==> config.mk <==
export PLATFORM = ihp-sg13g2
export DESIGN_NAME = tap_decoder
export DESIGN_NICKNAME = d
export VERILOG_FILES = /design/src/rtl/tap_pkg.sv /design/src/rtl/tap_rx_fifo.sv /design/src/rtl/tap_decoder.sv
export SDC_FILE = /design/constraint.sdc
export NUM_CORES = 1
export LEC_CHECK = 0
export BUFFER_PORTS_ARGS = -buffer_cell sg13g2_buf_2
export CAP_MARGIN = 10
export CORE_AREA = 30 30 166 169
export CTS_CLUSTER_SIZE = 4
export DETAILED_ROUTE_END_ITERATION = 10
export DIE_AREA = 0 0 196 199
export PLACE_DENSITY = 0.8
export SYNTH_ARGS = -nofsm -noshare
export SYNTH_HDL_FRONTEND = slang
export SYNTH_HIERARCHICAL = 1
export SYNTH_SLANG_ARGS = --single-unit
==> constraint.sdc <==
create_clock -name tck -period 3.04 [get_ports tck]
set_input_delay 0.456 -clock tck [delete_from_list [all_inputs] [get_ports tck]]
set_output_delay 0.456 -clock tck [all_outputs]
set_load 0.01 [all_outputs]
==> src/rtl/tap_pkg.sv <==
// Definitions shared by the JTAG USER-DR blocks (tap_decoder, tap_encoder):
// the TAP strobe bundle and a counter sizing helper.
package tap_pkg;

    typedef struct packed {
        logic test_logic_reset;
        logic ir_is_user;
        logic capture_dr;
        logic shift_dr;
        logic update_dr;
    } tap_strobe_t;

    // Bits needed to count 0..data_width shifted bits inclusive.
    function automatic int bit_count_width(input int data_width);
        return $clog2(data_width + 1);
    endfunction

endpackage

==> src/rtl/tap_rx_fifo.sv <==
// Small word FIFO with registered data/valid head. A push into a full FIFO
// succeeds only when the head is popped in the same cycle.
module tap_rx_fifo
    import tap_pkg::*;
#(
    parameter int DATA_WIDTH = 16,
    parameter int FIFO_DEPTH = 4
) (
    input  logic                  tck,
    input  logic                  reset,
    input  logic                  push,
    input  logic [DATA_WIDTH-1:0] push_data,
    output logic                  full,
    output logic [DATA_WIDTH-1:0] data,
    output logic                  valid,
    input  logic                  ready
);

    localparam int PW = $clog2(FIFO_DEPTH);
    localparam int CW = $clog2(FIFO_DEPTH + 1);

    logic [DATA_WIDTH-1:0] mem [FIFO_DEPTH];
    logic [PW-1:0]         wr_ptr, rd_ptr, rd_ptr_next;
    logic [CW-1:0]         count, count_next;
    logic                  pop, do_push, head_is_new;
    logic [DATA_WIDTH-1:0] head_next;

    assign pop     = valid & ready;
    assign full    = (count == CW'(FIFO_DEPTH));
    assign do_push = push & (~full | pop);

    // The pushed word becomes the head when nothing older survives this cycle.
    assign head_is_new = (count == CW'(0)) || (pop && count == CW'(1));
    assign rd_ptr_next = pop ? rd_ptr + PW'(1) : rd_ptr;

    // NOTE: every always_comb output gets a default first so no path leaves it unassigned (no latch).
    always_comb begin
        count_next = count;
        head_next  = mem[rd_ptr_next];
        case ({do_push, pop})
            2'b10:   count_next = count + CW'(1);
            2'b01:   count_next = count - CW'(1);
            default: count_next = count;
        endcase
        if (head_is_new) head_next = push_data;
    end

    // NOTE: storage array carries no reset; only pointers/count/head decide what is visible.
    always_ff @(posedge tck) begin
        if (do_push) mem[wr_ptr] <= push_data;
    end

    // NOTE: sequential state uses non-blocking assignments so every flop samples pre-edge values.
    always_ff @(posedge tck or posedge reset) begin
        if (reset) begin
            wr_ptr <= '0;
            rd_ptr <= '0;
            count  <= '0;
            data   <= '0;
            valid  <= 1'b0;
        end else begin
            if (do_push) wr_ptr <= wr_ptr + PW'(1);
            rd_ptr <= rd_ptr_next;
            count  <= count_next;
            valid  <= (count_next != CW'(0));
            if (count_next != CW'(0)) data <= head_next;
        end
    end

endmodule

==> src/rtl/tap_decoder.sv <==
// JTAG USER-DR receiver: deserialises TDI LSB-first during Shift-DR and
// commits each complete word into tap_rx_fifo on Update-DR.
module tap_decoder
    import tap_pkg::*;
#(
    parameter int DATA_WIDTH = 16,
    parameter int FIFO_DEPTH = 4
) (
    input  logic                  tck,
    input  logic                  reset,
    input  logic                  tdi,
    input  logic                  test_logic_reset,
    input  logic                  ir_is_user,
    input  logic                  capture_dr,
    input  logic                  shift_dr,
    input  logic                  update_dr,
    output logic [DATA_WIDTH-1:0] data,
    output logic                  valid,
    input  logic                  ready,
    output logic                  overflow,
    output logic                  short_frame
);

    localparam int CW = bit_count_width(DATA_WIDTH);

    tap_strobe_t           strb;
    logic [DATA_WIDTH-1:0] shift_reg;
    logic [CW-1:0]         bit_count;
    logic                  frame_full, update_ok, push, fifo_full;

    assign strb = '{test_logic_reset: test_logic_reset, ir_is_user: ir_is_user,
                    capture_dr: capture_dr, shift_dr: shift_dr, update_dr: update_dr};

    assign frame_full = (bit_count == CW'(DATA_WIDTH));
    assign update_ok  = ~strb.test_logic_reset & strb.ir_is_user & strb.update_dr;
    assign push       = update_ok & frame_full;

    always_ff @(posedge tck or posedge reset) begin
        if (reset) begin
            shift_reg <= '0;
            bit_count <= '0;
        end else if (strb.test_logic_reset) begin
            shift_reg <= '0;
            bit_count <= '0;
        end else if (strb.ir_is_user) begin
            if (strb.capture_dr) begin
                bit_count <= '0;
            end else if (strb.shift_dr) begin
                shift_reg <= {tdi, shift_reg[DATA_WIDTH-1:1]};
                if (!frame_full) bit_count <= bit_count + CW'(1);
            end
        end
    end

    // Sticky flags survive Test-Logic-Reset; only the async reset clears them.
    always_ff @(posedge tck or posedge reset) begin
        if (reset) begin
            overflow    <= 1'b0;
            short_frame <= 1'b0;
        end else begin
            if (push && fifo_full && !(valid && ready)) overflow <= 1'b1;
            if (update_ok && !frame_full) short_frame <= 1'b1;
        end
    end

    tap_rx_fifo #(
        .DATA_WIDTH(DATA_WIDTH),
        .FIFO_DEPTH(FIFO_DEPTH)
    ) u_fifo (
        .tck      (tck),
        .reset    (reset),
        .push     (push),
        .push_data(shift_reg),
        .full     (fifo_full),
        .data     (data),
        .valid    (valid),
        .ready    (ready)
    );

endmodule
==> metrics <==
run status=complete, but fails checks; failing checks=max-fanout violations; post-synthesis compound-gate area fraction=0.01202; Setup CP Type=reg2reg; Distinct cells, synth=37; number of global-route vias before repair=3745; largest family of logic cells by synthesized area=multiplexers; main flop type after synthesis=dfrbpq_1; critical-path maximum fanout=8; worst path bufs/invs=2; Crit. End Element=register; setup TNS=0 ns; hold path startpoint=test_logic_reset; max FFs per register=64; largest net degree at the start of global routing=17; share of cells above drive strength 1=0.1038; Seq cells post-synth=111; count of non-filler cells in the finished layout=549; Setup crit end=u_fifo/data[15]; FF/Latch Area=5438 sq um; power per cell area=303.1 nW/um^2; WL final=16120 um; total grt overflow=0; via count=3517; initial antenna violation count=0; max-fanout violation count=1; Port Buffers=27; die height=199 um; Slew Limit Fails=0; Required @ worst endpoint=3.27 ns; ant diodes=0; GP Congestion=0.4913; Clock Power Share=0.208; DP HPWL=12260 um; Flop pwr share=0.588; Comb pwr share=0.204; Reg2Reg Launch Point=bit_count[3]; fin nets=559; CTS Root Buffer Type=buf_4; Remaining DRCs=0; XOR/XNOR share of the synthesized area=0.01069; Max Cap Viol=0; tap cells=0; io pins=28; R2R Setup Slk=1.10 ns; Final period util=0.6371; max-slew headroom at the worst pin=0.7616; Final Skew=0.003145 ns; postcts setup bufs=0; Avg Cell Area, Syn=25.15 sq um; fillers=886; Final setup viols=0; most used cell along the critical path=nor4_2; cts hold-fix bufs=0; Reg2Reg Depth=7; Clk pin slew, worst setup/hold paths=0.04 ns; Starting Density=0.5898; Peak Freq=516.3 MHz; CTS Sinks=111; area of the die=39000 sq um; Die Wd=196 um; Worst path max stage delay=0.39 ns; CP Launch Point=bit_count[3]; Hold Slack=0.2530 ns; Avg WL per Cell=29.35 um; cts repair resizes=0; Hold Path Class=in2reg; Worst path depth=7; endpoint of the worst register-to-register path=u_fifo/data[15]; synthesized cell area=10860 sq um; vias per std cell=6.406; htree depth=4; crit path max-delay cell type=a221oi_1; Bufs on Longest Clock Path=2; Multi-input gate area=4750 sq um; CTS Buf Count=17; area grow syn2layout=7.097%; most frequent cells in the layout=170 x mux2_1, 111 x dfrbpq_1, 64 x tiehi, 39 x buf_1, 28 x buf_2; synth warn=4; mux contribution to synthesized area=0.3510; final hold violation count=0; maximum VDD drop=4.408 mV; worst skew pair latency=0.34 ns; switching power=0.0006380 W; row count=36; CP Cell Sequence=or2_1 > nor4_2 > buf_1 > nor4_2 > a221oi_1 > buf_2 > mux2_1; cell family with most CP delay=buffers and inverters; CP arrival=2.16 ns; Tmin final=1.937 ns; Sw Share=0.1809; register area share after synthesis=0.5005; LEAKAGE=487.3 nW; DRT Pass-1 Iters=4; simple-gate area share of the yosys netlist=0.06346; first-pass GRT wire length=25250 um; total track usage=0.05614; Synth Instances=432; commonest non-fill, non-tap cell in the layout=mux2_1; post-route ant nets=0; Worst-Margin Slew=0.5977 ns; placed cell count=531; DRT iter0 DRCs=157; Power Internal=0.002889 W; startpoint types=register; core area=18420 sq um; RSZ-0062 raised after global routing=false; CTS tree=done
==> metal layers <==
| layer | routed length (um) | track usage | part of all wire | vias to the layer above |
|---|---|---|---|---|
| Metal5 | 0 | 0 | 0 | - |
| Metal3 | 6638 | 0.08346 | 0.41 | 63 |
| Metal2 | 9131 | 0.1488 | 0.57 | 1601 |
| Metal4 | 345 | 0 | 0.021 | 0 |
| Metal1 | - | - | - | 1853 |
==> power by group through the flow <==
stage	clock, W	combinational, W	sequential (W)
2_1_floorplan	0	0.000725	0.00207
3_3_place_gp	0	0.000711	0.00209
3_5_place_dp	0	0.000721	0.00210
4_1_cts	0.000747	0.000721	0.00207
5_1_grt	0.000794	0.000754	0.00208
6_report	0.000732	0.000720	0.00207
==> logic make-up after synthesis <==
| logic type | after synthesis |
|---|---|
| buffers and inverters | 40 |
| other | 1 |
| DFF | 111 |
| muxes | 192 |
| xor gates and xnor gates | 8 |
| and+or+nand+nor | 67 |
| AOI/OAI and AO/OA | 13 |
==> cells in the mapped netlist, drive strengths merged (5+ instances only) <==
library cell	instances	area, sq um
a21oi	5	45.36
buf	31	620.5
dfrbpq	111	5438
inv	9	48.99
mux2	176	3204
mux4	16	609.6
nand2	5	39.92
nand3	6	54.43
nand3b	7	88.91
nor2b	20	181.4
xnor2	7	101.6
==> worst min-delay path by stage <==
stage,slack [ns],depth (start not counted),to
finish,0.25,2,bit_count[2]
global placement,0.28,1,u_fifo/rd_ptr[1]
floorplan,0.28,2,short_frame
global route,0.22,2,bit_count[1]
CTS,0.23,2,bit_count[2]
detailed placement,0.28,1,overflow
==> area by class of cell <==
class	count	share of cell area
Inverter	9	0.004210
Multi-Input combinational cell	280	0.4082
Clock inverter	1	0.0004678
Timing Repair Buffer	67	0.04616
Tie cell	64	0.03992
Sequential cell	111	0.4673
Clock buffer	17	0.03368
==> per-stage QoR <==
step / setup slack, ns / instance area [sq um] / total power, W / utilization
2_1_floorplan: 1.351 / 11320 / 0.002795 / -
3_3_place_gp: 0.7865 / 11240 / 0.002804 / 0.6101
3_5_place_dp: 0.7364 / 11240 / 0.002817 / 0.6101
4_1_cts: 1.070 / 11640 / 0.003541 / 0.6317
5_1_grt: 0.9264 / 11640 / 0.003624 / 0.6317
6_report: 1.103 / 11640 / 0.003527 / 0.6317
(Power assumes the default switching activity.)
